$ cat src/rtl/offnariscv_pkg.sv
// offnariscv_pkg -- shared types for the AXI-Stream arbiter slice.
//
// Contents:
//   SIF_ID_MAX_W : width that holds any legal grant index (up to 8 requesters)
//   sif_id_t     : grant index type used between the picker and the arbiter
//   arb_state_e  : output-register occupancy (EMPTY: mif_tvalid=0, FULL: mif_tvalid=1)
package offnariscv_pkg;

  localparam int SIF_ID_MAX_W = 3;

  typedef logic [SIF_ID_MAX_W-1:0] sif_id_t;

  typedef enum logic {
    EMPTY = 1'b0,
    FULL  = 1'b1
  } arb_state_e;

endpackage

$ cat src/rtl/axis_arb_pick.sv
// axis_arb_pick -- combinational winner selection.
//
// Scans the request vector starting at index ptr and wrapping modulo
// NUM_SIF; the first asserted request wins. With ptr tied to zero this
// is plain lowest-index-first priority.
//
// Ports:
//   req     in  NUM_SIF   request vector (sif_tvalid)
//   ptr     in  ID_WIDTH  index at which the search starts
//   winner  out sif_id_t  index of the winning requester (0 when none)
//   any_req out 1         at least one request is asserted
module axis_arb_pick
  import offnariscv_pkg::*;
#(
  parameter int NUM_SIF  = 2,
  parameter int ID_WIDTH = 1
) (
  input  logic [NUM_SIF-1:0]  req,
  input  logic [ID_WIDTH-1:0] ptr,
  output sif_id_t             winner,
  output logic                any_req
);

  // One extra bit so ptr + offset never overflows before the wrap.
  localparam logic [ID_WIDTH:0] NUM_L = (ID_WIDTH+1)'(NUM_SIF);

  logic [ID_WIDTH:0] idx;
  logic              found;

  always_comb begin
    winner = '0;
    found  = 1'b0;
    idx    = '0;
    for (int k = 0; k < NUM_SIF; k++) begin
      idx = {1'b0, ptr} + (ID_WIDTH+1)'(k);
      if (idx >= NUM_L) begin
        idx = idx - NUM_L;
      end
      if (!found && req[idx[ID_WIDTH-1:0]]) begin
        found  = 1'b1;
        winner = sif_id_t'(idx[ID_WIDTH-1:0]);
      end
    end
  end

  assign any_req = |req;

endmodule

$ cat src/rtl/axis_arbiter.sv
// axis_arbiter -- N-to-1 AXI-Stream arbiter with a registered output stage.
//
// Build option:
//   OFFNARISCV_AXIS_ARBITER_RR_EN  defined   -> round-robin arbitration
//                                  undefined -> fixed priority, lowest index wins
//
// Ports:
//   clk, rst_n       clock (rising edge) and asynchronous active-low reset
//   sif_tvalid/tdata per-requester stream inputs (NUM_SIF lanes)
//   sif_tready       per-requester ready, at most one high per cycle
//   mif_tvalid/tdata registered shared output stream
//   mif_tid          index of the requester whose beat is on mif
//   mif_tready       downstream ready
//   invalidate       drops the held output beat; blocks input that cycle
module axis_arbiter
  import offnariscv_pkg::*;
#(
  parameter  int NUM_SIF     = 2,
  parameter  int TDATA_WIDTH = 32,
  localparam int ID_WIDTH    = $clog2(NUM_SIF)
) (
  input  logic                                clk,
  input  logic                                rst_n,
  input  logic [NUM_SIF-1:0]                  sif_tvalid,
  input  logic [NUM_SIF-1:0][TDATA_WIDTH-1:0] sif_tdata,
  output logic [NUM_SIF-1:0]                  sif_tready,
  output logic                                mif_tvalid,
  output logic [TDATA_WIDTH-1:0]              mif_tdata,
  output logic [ID_WIDTH-1:0]                 mif_tid,
  input  logic                                mif_tready,
  input  logic                                invalidate
);

  arb_state_e             state_q, state_d;
  logic [TDATA_WIDTH-1:0] data_q, data_d;
  logic [ID_WIDTH-1:0]    tid_q, tid_d;
  logic [ID_WIDTH-1:0]    ptr_sel;
  sif_id_t                winner;
  logic                   any_req;
  logic                   accept;
  logic                   sif_hs;
  logic                   mif_hs;

  // rst_n gates accept so no requester sees ready while reset is held.
  assign accept = rst_n & ~invalidate & ((state_q == EMPTY) | mif_tready);
  assign sif_hs = accept & any_req;
  assign mif_hs = (state_q == FULL) & mif_tready;

  axis_arb_pick #(
    .NUM_SIF  (NUM_SIF),
    .ID_WIDTH (ID_WIDTH)
  ) u_pick (
    .req     (sif_tvalid),
    .ptr     (ptr_sel),
    .winner  (winner),
    .any_req (any_req)
  );

  // With no request there is no winner, so no lane is offered ready.
  generate
    for (genvar gi = 0; gi < NUM_SIF; gi++) begin : g_ready
      assign sif_tready[gi] = accept & any_req & (winner == sif_id_t'(gi));
    end
  endgenerate

`ifdef OFFNARISCV_AXIS_ARBITER_RR_EN
  logic [ID_WIDTH-1:0] ptr_q, ptr_d;
  logic [ID_WIDTH-1:0] ptr_next;

  assign ptr_sel  = ptr_q;
  assign ptr_next = (winner[ID_WIDTH-1:0] == ID_WIDTH'(NUM_SIF - 1))
                  ? '0 : winner[ID_WIDTH-1:0] + ID_WIDTH'(1);

  // Pointer only advances on an accepted input beat.
  always_comb begin
    ptr_d = ptr_q;
    if (sif_hs) begin
      ptr_d = ptr_next;
    end
  end

  always_ff @(posedge clk or negedge rst_n) begin
    if (!rst_n) begin
      ptr_q <= '0;
    end else begin
      ptr_q <= ptr_d;
    end
  end
`else
  assign ptr_sel = '0;
`endif

  // invalidate wins over everything; a new input beat overrides a drain,
  // which gives back-to-back throughput.
  always_comb begin
    state_d = state_q;
    data_d  = data_q;
    tid_d   = tid_q;
    if (invalidate) begin
      state_d = EMPTY;
    end else if (sif_hs) begin
      state_d = FULL;
      data_d  = sif_tdata[winner[ID_WIDTH-1:0]];
      tid_d   = winner[ID_WIDTH-1:0];
    end else if (mif_hs) begin
      state_d = EMPTY;
    end
  end

  always_ff @(posedge clk or negedge rst_n) begin
    if (!rst_n) begin
      state_q <= EMPTY;
      data_q  <= '0;
      tid_q   <= '0;
    end else begin
      state_q <= state_d;
      data_q  <= data_d;
      tid_q   <= tid_d;
    end
  end

  assign mif_tvalid = (state_q == FULL);
  assign mif_tdata  = data_q;
  assign mif_tid    = tid_q;

endmodule
$ cat config.mk
export PLATFORM = ihp-sg13g2
export DESIGN_NAME = axis_arbiter
export DESIGN_NICKNAME = d
export VERILOG_FILES = /design/src/rtl/offnariscv_pkg.sv /design/src/rtl/axis_arb_pick.sv /design/src/rtl/axis_arbiter.sv
export SDC_FILE = /design/constraint.sdc
export NUM_CORES = 1
export LEC_CHECK = 0
export ABC_AREA = 1
export BUFFER_PORTS_ARGS = -buffer_cell sg13g2_buf_2
export CORE_MARGIN = 20
export CORE_UTILIZATION = 45
export CTS_CLUSTER_SIZE = 4
export DETAILED_ROUTE_END_ITERATION = 6
export GPL_TIMING_DRIVEN = 0
export PLACE_DENSITY = 0.77
export SLEW_MARGIN = 20
export SYNTH_ARGS = -nofsm -noshare
export SYNTH_HDL_FRONTEND = slang
export SYNTH_SLANG_ARGS = --single-unit
$ cat constraint.sdc
create_clock -name clk -period 0.9 [get_ports clk]
set_input_delay 0.09 -clock clk [delete_from_list [all_inputs] [get_ports clk]]
set_output_delay 0.09 -clock clk [all_outputs]
set_load 0.03 [all_outputs]
==> metrics.md, run 1 <==
| Metric | Value |
|---|---|
| Compound-cell area share of the yosys netlist | 0.245% |
| Unrepaired setup endpoints after global routing | yes |
| Worst Setup Path Type | flip-flop to output pin |
| Clock Tree Buf Depth | 2 |
| Die Y | 131 µm |
| Post-synthesis sequential area ratio | 45.0% |
| Crit path launch type | flip-flop |
| VDD IR max | 24.4 mV |
| Rel. slew slack | 90.8% |
| Antenna violations before repair | 0 |
| Post-synthesis simple-gate area fraction | 48.0% |
| DR WL/cell | 24.4 µm |
| Pleak | 0.199 µW |
| Die Area | 17100 µm² |
| Max-slew violations | 0 |
| Least-Margin Pin Slew | 0.231 ns |
| Setup tns final | 0 ns |
| Via count | 2037 |
| First-pass GRT wire length | 14800 µm |
| IO Port Bufs | 104 |
| TritonRoute pass-1 iters | 4 |
| Total power | 4310 µW |
| Via/cell ratio | 5.07 |
| Tot GR Track Use | 8.01% |
| Largest net degree at the start of global routing | 9 |
| DRT iter0 DRCs | 104 |
| Mapped cell area | 3710 µm² |
| Arr. time, crit path | 0.76 ns |
| Final hold violations | 0 |
| Final Core Density | 66.2% |
| Number of global-route vias before repair | 2133 |
| Final Setup Violations | 0 |
| Reg-to-Reg Start | mif_tvalid$_DFFE_PN0P_ |
| Largest family of logic cells by synthesized area | simple AND/OR/NAND/NOR gates |
| Post-Route Skew | 0.00399 ns |
| Area share of the largest cell type after synthesis | 45.0% |
| XOR/XNOR Fraction of Synth Area | 0% |
| CTS H-tree depth | 3 |
| Register bit total from synthesis | 34 |
| Status | complete, no violations |
| Clock sinks | 34 |
| Share of cells above drive strength 1 | 52.0% |
| FMAX | 1170 MHz |
| Die W | 131 µm |
| Hold Path Cell Cnt | 2 |
| Core region area | 7850 µm² |
| Final ANT Viol Nets | 0 |
| PD cells | 829 nW/µm² |
| Synthesized Nets | 329 |
| RD Place Congestion | 0.551 |
| Top Ports | 106 |
| Max-fanout violation count | 0 |
| Worst Hold Class | primary input to flip-flop |
| Clk root buf | buf_4 |
| DR DRC count | 0 |
| Worst-Skew Late Latency | 0.23 ns |
| CTS buffer count | 9 |
| Path depth of the worst reg2reg path | 8 |
| Fin crit share | 94.9% |
| WHS Endpoint | mif_tvalid$_DFFE_PN0P_ |
| Tmin final | 0.854 ns |
| Yosys warns | 1 |
| CTS tree | done |
| FF-to-FF setup slack | 0.05 ns |
| RR Endpoint | mif_tdata[18]$_DFFE_PN0P_ |
| Hpwl dp | 8130 µm |
| Hold Path Origin | invalidate |
| Top fanout value on the critical path | 3 |
| Worst setup margin | 0.0455 ns |
| Max Cap Viol | 0 |
| Initial Utilization | 47.2% |
| Worst setup EP type | output pin |
| Synth-to-Final Area Change | 40.2% |
| Routed WL | 9800 µm |
| Multiplexer share of the synthesized area | 0% |
| GRT overflow | 0 |
| Cells after Synth | 259 |
| Top post-synthesis cells by area | dfrbpq_1 45%, nand2_1 20%, nand2_2 19%, nand3_1 8.1%, buf_8 2.5% |
| Worst Setup Slack post-DPL | -0.999 ns |
| Leading area contributor after synthesis | dfrbpq_1 |
| Mean Syn Cell Area | 14.3 µm² |
| Clk pin slew, worst setup/hold paths | 0.04 ns |
| Final nets | 468 |
| Well Taps | 0 |
| Row count | 23 |
| Antenna diodes | 0 |
| Worst EP required | 0.81 ns |
| Distinct cells, synth | 16 |
worst max-delay path: stages (launching register included):
cell	delay, ns
dfrbpq_2	0.19
nand2_2	0.05
nand2_2	0.09
nor2_2	0.11
buf_8	0.10
power by group:
group / switching [µW] / internal, µW / total [µW]
logic: 625 / 457 / 1080
clock network: 376 / 386 / 762
registers: 82.7 / 2380 / 2460
total: 1080 / 3220 / 4310
worst max path at each step:
| stage | start | to | slack, ns | depth (start not counted) |
|---|---|---|---|---|
| CTS | rst_n | mif_tdata[10]$_DFFE_PN0P_ | 0.001 | 12 |
| global placement | rst_n | mif_tdata[2]$_DFFE_PN0P_ | -0.34 | 8 |
| detailed placement | rst_n | mif_tdata[18]$_DFFE_PN0P_ | -1.0 | 12 |
| floorplan | mif_tvalid$_DFFE_PN0P_ | mif_tdata[0]$_DFFE_PN0P_ | 0.06 | 6 |
| finish | mif_tvalid$_DFFE_PN0P_ | sif_tready[1] | 0.05 | 4 |
| global route | mif_tvalid$_DFFE_PN0P_ | sif_tready[1] | -0.02 | 4 |
metrics by stage:
| step | cell area (µm²) | instances | hold WS [ns] |
|---|---|---|---|
| after CTS | 5100 | 400 | 0.0113 |
| after global routing | 5190 | 402 | 0.0208 |
| after floorplan | 3710 | 259 | 0.171 |
| after global placement | 4650 | 363 | 0.248 |
| final | 5190 | 402 | 0.0294 |
| after detailed placement | 4790 | 383 | 0.264 |
registers in the layout, summed over array words and instances (netlist names):
signal      flops
mif_tdata      32
mif_tid         1
mif_tvalid      1
cells by family after synthesis:
| kind of cell | Yosys count |
|---|---|
| compound gates | 1 |
| buf+inv | 21 |
| flops | 34 |
| simple gates | 203 |
cells in the final DEF, fill, tap and decap left out:
master      n
buf_2     107
nand2_1    99
nand2_2    66
nand3_1    33
dfrbpq_1   33
buf_1      19
buf_4      14
buf_8      13
inv_1       7
nor2_2      3
inv_2       2
o21ai_1     1
nand2b_1    1
inv_4       1
nor2b_2     1
buf_16      1
dfrbpq_2    1
cell usage after synthesis:
master / instances
inv_4: 1
nor2_2: 2
nand2_2: 64
inv_1: 1
dfrbpq_1: 34
nor2_1: 1
inv_2: 2
nor2b_2: 1
nand3_1: 33
buf_1: 5
nand2b_1: 1
buf_4: 3
buf_2: 5
buf_8: 4
nand2_1: 101
o21ai_1: 1
final cells by class:
class | count | area, µm²
Fill cell | 451 | 2650
Multi-Input combinational cell | 204 | 1800
Sequential cell | 34 | 1670
Timing Repair Buffer | 128 | 1310
Buffer | 17 | 225
Clock buffer | 9 | 131
Clock inverter | 6 | 32.7
Inverter | 4 | 30.8
what timing repair did:
item                                    CTS  global route
resized for setup                        24            10
endpoints found under the setup margin   36            24
hold buffers                              0             0
setup buffers                             3             2
pin swaps                                 1             3
per-layer routing:
layer | global-route usage [%] | wire length, µm
Metal5 | 0 | 0
Metal4 | 0 | 294
Metal3 | 11.5 | 3880
Metal2 | 22.0 | 5620
(Power assumes the default switching activity.)
==> inputs of run 2 (changes only) <==
==> constraint.sdc (replaced) <==
create_clock -name clk -period 0.9 [get_ports clk]
set_input_delay 0.18 -clock clk [delete_from_list [all_inputs] [get_ports clk]]
set_output_delay 0.18 -clock clk [all_outputs]
set_load 0.03 [all_outputs]
==> run 2 against run 1 <==
- the flow now finishes with violations (negative setup slack)
- global-route usage grew 0.11 points
- cell area grew 3.2%
- worst hold slack gained 0.086 ns
- core utilization is 2.1 points higher
- die area is the same
- combinational power grew 4%
- clock skew down 0.00092 ns
==> metrics.md, run 2 (same netlist as run 1, synthesis figures left out) <==
| Metric | Value |
|---|---|
| Max-fanout violation count | 0 (unchanged) |
| Reg-to-Reg Start | mif_tvalid$_DFFE_PN0P_ |
| Final Core Density | 68.3% (+2.1 points) |
| Hpwl dp | 8130 µm (unchanged) |
| PD cells | 810 nW/µm² (-2.2%) |
| DRT iter0 DRCs | 124 (+19%) |
| CP most frequent cell | buf_16 |
| GRT overflow | 0 (unchanged) |
| Worst Setup Slack post-DPL | -1.09 ns (-0.0900 ns) |
| Area occupied by multi-input gates | 1800 µm² (+0.20%) |
| Setup tns final | -0.0497 ns (-0.0497 ns) |
| First-pass GRT wire length | 15000 µm (+1.2%) |
| Post-Route Skew | 0.00307 ns (-0.000921 ns) |
| Largest net degree at the start of global routing | 9 (unchanged) |
| Failing checks | negative setup slack |
| Placed cell areas | 4790 µm² (unchanged) |
| Worst setup EP type | output pin |
| Rel. slew slack | 90.6% (-0.16 points) |
| Worst Setup Path Type | primary input to output pin |
| Worst-Skew Late Latency | 0.23 ns (about the same) |
| Net Sw Frac | 25.2% (about the same) |
| Fill count | 436 (-3.3%) |
| Clock Tree Buf Depth | 2 (unchanged) |
| RR Endpoint | mif_tdata[26]$_DFFE_PN0P_ |
| Top Ports | 106 (unchanged) |
| Crit. Startpoint | rst_n |
| Worst-path cell chain | buf_16 -> buf_16 -> buf_16 -> inv_4 -> nor2_2 -> nand2_2 -> nor2_2 -> buf_8 |
| Status | finished with violations |
| VDD IR max | 9.61 mV (-61%) |
| Antenna violations before repair | 0 (unchanged) |
| Synth-to-Final Area Change | 44.7% |
| Unrepaired setup endpoints after global routing | yes |
| CTS tree | done |
| Initial Utilization | 47.2% (unchanged) |
| TritonRoute pass-1 iters | 4 (unchanged) |
| Clock power frac | 17.5% (-0.2 points) |
| CP bufs+invs | 5 (+4) |
| Final hold violations | 0 (unchanged) |
| Max-slew violations | 0 (unchanged) |
| Worst path top cell family by delay | buffers and inverters |
| Number of global-route vias before repair | 2155 (+1.0%) |
| Via count | 2067 (+1.5%) |
| Well Taps | 0 (unchanged) |
| Least-Margin Pin Slew | 0.235 ns (+0.00401 ns) |
| Clk root buf | buf_4 |
| Path depth of the worst reg2reg path | 8 (unchanged) |
| Worst Hold Class | primary input to asynchronous set/reset pin |
| DR DRC count | 0 (unchanged) |
| Tmin final | 0.932 ns (+0.0779 ns) |
| Fin crit share | 104% (+8.7 points) |
| Most common cell after layout, fill and taps aside | buf_2 |
| Commonest cells after routing, fill and taps aside | 106 x buf_2, 98 x nand2_1, 67 x nand2_2 |
| Clock sinks | 34 (unchanged) |
| Die Y | 131 µm (unchanged) |
| DR WL/cell | 24.9 µm (+2.1%) |
| CTS H-tree depth | 3 (unchanged) |
| Switch Pwr | 1090 µW (+0.96%) |
| Routed WL | 10100 µm (+3.3%) |
| Internal | 3250 µW (+0.91%) |
| Antenna diodes | 0 (unchanged) |
| Crit path launch type | primary input |
| FF+latch area | 1670 µm² (unchanged) |
| Critical-path top delay cell | nand2_2 |
| Tot GR Track Use | 8.12% (+0.11 points) |
| Die W | 131 µm (unchanged) |
| Clk pin slew, worst setup/hold paths | 0.04 ns (about the same) |
| Pleak | 0.194 µW (-2.9%) |
| Via/cell ratio | 5.08 (+0.23%) |
| Largest register FFs | 32 (unchanged) |
| Arr. time, crit path | 0.75 ns (about the same) |
| Core region area | 7850 µm² (unchanged) |
| FMAX | 1070 MHz (-8.4%) |
| FF-to-FF setup slack | 0.06 ns (about the same) |
| Finished Cell Area | 5360 µm² (+3.2%) |
| Final Setup Violations | 2 (+2) |
| Finished Layout Cells | 407 (+1.2%) |
| RD Place Congestion | 0.551 (unchanged) |
| Comb pwr share | 25.8% (+0.7 points) |
| Crit-path max cell delay | 0.10 ns (-0.09 ns) |
| Worst EP required | 0.72 ns (-0.09 ns) |
| Max Cap Viol | 0 (unchanged) |
| CTS buffer count | 9 (unchanged) |
| Sequential Power Share | 56.7% (-0.5 points) |
| IO Port Bufs | 104 (unchanged) |
| Placed cells | 383 (unchanged) |
| Final nets | 473 (+1.1%) |
| Row count | 23 (unchanged) |
| Die Area | 17100 µm² (unchanged) |
| Final ANT Viol Nets | 0 (unchanged) |
| Worst setup margin | -0.0324 ns (-0.0779 ns) |
| Top fanout value on the critical path | 7 (+4) |
| Share of cells above drive strength 1 | 52.3% (+0.34 points) |
run 2: power by group through the flow:
stage | clock [µW] | combinational, µW | sequential, µW
after CTS | 777 | 1100 | 2460
after floorplan | 0 | 362 | 2720
after global placement | 0 | 1000 | 2470
after detailed placement | 0 | 1050 | 2480
after global routing | 842 | 1210 | 2480
final | 762 | 1120 | 2460
run 2: metrics by stage:
| stage | hold WS (ns) | power, µW |
|---|---|---|
| floorplan | 0.261 | 3080 |
| global placement | 0.284 | 3480 |
| detailed placement | 0.290 | 3520 |
| CTS | 0.102 | 4340 |
| global route | 0.0930 | 4530 |
| finish | 0.115 | 4340 |
run 2: worst max path at each step:
stage                                end  slack, ns  depth (start not counted)
6_report                   sif_tready[1]      -0.03                          8
2_1_floorplan   mif_tdata[0]$_DFFE_PN0P_       0.06                          6
5_1_grt                    sif_tready[1]      -0.09                          4
3_5_place_dp   mif_tdata[18]$_DFFE_PN0P_      -1.09                         12
4_1_cts                    sif_tready[1]      -0.03                          4
3_3_place_gp    mif_tdata[2]$_DFFE_PN0P_      -0.43                          8
run 2: layer usage:
metal	vias up	wire, µm	global-route usage [%]
Metal5	-	0	0
Metal3	32	3930	11.6
Metal1	1123	-	-
Metal2	912	6040	22.4
Metal4	0	157	0
run 2: what timing repair did:
action                                  CTS  global route
endpoints found under the setup margin   43            27
hold buffers                              0             0
resized for setup                        36            14
pin swaps                                 5             1
setup buffers                             6             4
run 2: area by class of cell:
cell class                 instances  share of cell area (%)
buffer                            17                    4.20
clock buffer                       9                    2.44
clock inverter                     6                   0.609
inverter                           4                   0.711
multi-input combinational        204                    33.6
sequential                        34                    31.1
timing repair buffer             133                    27.3
==> inputs of run 3 (changes only) <==
- SKIP_LAST_GASP: default -> 1
==> run 3 against run 2 <==
- the flow still finishes with violations (negative setup slack)
- setup slack worse by 0.0012 ns
- non-clock buffer count unchanged
- register-to-register slack about the same
- core utilization down 0.23 points
- sequential power about the same
- via count down 0.15%
- power down 0.15%
- cell area down 0.34%
- first-iteration DRC count down 4.8%
- clock skew about the same
- final cell count unchanged
- global-route usage unchanged
- critical endpoint unchanged
==> metrics.md, run 3 (same netlist as run 1, synthesis figures left out) <==
| Metric | Value |
|---|---|
| FF-to-FF setup slack | 0.06 ns (about the same) |
| Synth-to-Final Area Change | 44.2% |
| DRT iter0 DRCs | 118 (-4.8%) |
| Final hold violations | 0 (unchanged) |
| Worst-Skew Late Latency | 0.23 ns (about the same) |
| RR Endpoint | mif_tdata[26]$_DFFE_PN0P_ |
| Failing checks | negative setup slack |
| Most common cell after layout, fill and taps aside | buf_2 |
| Commonest cells after routing, fill and taps aside | 107 x buf_2, 98 x nand2_1, 67 x nand2_2 |
| Largest register FFs | 32 (unchanged) |
| Hpwl dp | 8130 µm (unchanged) |
| Arr. time, crit path | 0.75 ns (about the same) |
| First-pass GRT wire length | 15000 µm (about the same) |
| Post-Route Skew | 0.00300 ns (-0.0000701 ns) |
| Clock Tree Buf Depth | 2 (unchanged) |
| Crit path launch type | primary input |
| CP endpoint | sif_tready[1] |
| TritonRoute pass-1 iters | 4 (unchanged) |
| PD cells | 812 nW/µm² (+0.19%) |
| Final Setup Violations | 2 (unchanged) |
| Well Taps | 0 (unchanged) |
| VDD IR max | 9.61 mV (about the same) |
| Clock sinks | 34 (unchanged) |
| RD Place Congestion | 0.551 (unchanged) |
| Worst setup EP type | output pin |
| Fin crit share | 104% (+0.13 points) |
| Number of global-route vias before repair | 2156 (+0.046%) |
| Unrepaired setup endpoints after global routing | yes |
| Reg-to-Reg Start | mif_tvalid$_DFFE_PN0P_ |
| Largest net degree at the start of global routing | 9 (unchanged) |
| Via count | 2064 (-0.15%) |
| Worst setup margin | -0.0336 ns (-0.00117 ns) |
| Antenna diodes | 0 (unchanged) |
| Max-slew violations | 0 (unchanged) |
| Worst EP required | 0.72 ns (about the same) |
| Core region area | 7850 µm² (unchanged) |
| CTS tree | done |
| Routed WL | 10100 µm (-0.42%) |
| WL Metal2 | 6010 µm (-0.46%) |
| Clk root buf | buf_4 |
| Routed wl Metal3 | 3930 µm (-0.18%) |
| Tot GR Track Use | 8.12% (unchanged) |
| FF+latch area | 1670 µm² (unchanged) |
| Share of cells above drive strength 1 | 52.3% (unchanged) |
| IO Port Bufs | 104 (unchanged) |
| Worst Hold Class | primary input to asynchronous set/reset pin |
| CTS H-tree depth | 3 (unchanged) |
| Rel. slew slack | 90.6% (about the same) |
| Finished Cell Area | 5340 µm² (-0.34%) |
| Path depth of the worst reg2reg path | 8 (unchanged) |
| Via/cell ratio | 5.07 (-0.15%) |
| Die Y | 131 µm (unchanged) |
| Row count | 23 (unchanged) |
| DR WL Metal4 | 149 µm (-5.1%) |
| Worst Hold Margin | 0.115 ns (-0.0000130 ns) |
| Initial Utilization | 47.2% (unchanged) |
| Worst Setup Path Type | primary input to output pin |
| Pleak | 0.194 µW (about the same) |
| Hold-fix buffers, CTS | 0 (unchanged) |
| Max-fanout violation count | 0 (unchanged) |
| FMAX | 1070 MHz (-0.12%) |
| Fill count | 439 (+0.69%) |
| Antenna violations before repair | 0 (unchanged) |
| Max Cap Viol | 0 (unchanged) |
| DR WL/cell | 24.8 µm (-0.42%) |
| Top Ports | 106 (unchanged) |
| Area occupied by multi-input gates | 1800 µm² (unchanged) |
| Top fanout value on the critical path | 7 (unchanged) |
| Die W | 131 µm (unchanged) |
| Tmin final | 0.934 ns (+0.00117 ns) |
| Die Area | 17100 µm² (unchanged) |
| Final ANT Viol Nets | 0 (unchanged) |
| Status | finished with violations |
| Clk pin slew, worst setup/hold paths | 0.04 ns (about the same) |
| GRT overflow | 0 (unchanged) |
| Placed cell areas | 4790 µm² (unchanged) |
| Final nets | 473 (unchanged) |
| DR DRC count | 0 (unchanged) |
| Placed cells | 383 (unchanged) |
| Finished Layout Cells | 407 (unchanged) |
| Least-Margin Pin Slew | 0.235 ns (-0.00000238 ns) |
| Crit. Startpoint | rst_n |
| CTS buffer count | 9 (unchanged) |
## run 3: what timing repair did
action / CTS / global route
setup endpoints to repair: 43 / 28
pin swaps: 5 / 1
gates resized for setup: 35 / 12
setup buffers: 6 / 4
## run 3: critical path: stages
cell     delay (ns)
buf_16         0.06
buf_16         0.07
buf_16         0.06
inv_2          0.02
nor2_2         0.07
nand2_2        0.10
nor2_2         0.09
buf_8          0.10
## run 3: how the worst min path moves through the flow
stage	slack (ns)	from	to
floorplan	0.26	invalidate	mif_tvalid$_DFFE_PN0P_
global placement	0.28	mif_tdata[14]$_DFFE_PN0P_	mif_tdata[14]$_DFFE_PN0P_
detailed placement	0.29	mif_tdata[0]$_DFFE_PN0P_	mif_tdata[0]$_DFFE_PN0P_
CTS	0.10	invalidate	mif_tvalid$_DFFE_PN0P_
global route	0.09	rst_n	mif_tdata[8]$_DFFE_PN0P_
finish	0.12	rst_n	mif_tdata[9]$_DFFE_PN0P_
## run 3: routing by layer
metal	up-vias	share of wire (%)	track usage, %
Metal1	1122	-	-
Metal3	33	39	11.6
Metal4	0	1.5	0
Metal5	-	0	0
Metal2	909	60	22.4
## run 3: cell type report
cell class                      instances  share of cell area (%)
Timing Repair Buffer                  133                    27.1
Clock inverter                          6                   0.611
Sequential cell                        34                    31.2
Multi-Input combinational cell        204                    33.8
Buffer                                 17                    4.21
Inverter                                4                   0.645
Clock buffer                            9                    2.44
## run 3: through the flow
step / setup slack, ns / total power (µW) / util, % / TNS [ns]
3_5_place_dp: -1.09 / 3520 / 61.1 / -36.62
6_report: -0.0336 / 4340 / 68.1 / -0.0488
5_1_grt: -0.0855 / 4520 / 68.1 / -0.157
3_3_place_gp: -0.429 / 3480 / 59.3 / -14.51
2_1_floorplan: 0.0649 / 3080 / - / 0
4_1_cts: -0.0335 / 4340 / 66.6 / -0.0483
## run 3: power breakdown
group / internal [µW] / switching, µW
combinational: 482 / 633
clock: 386 / 375
sequential: 2380 / 84.2
total: 3250 / 1090
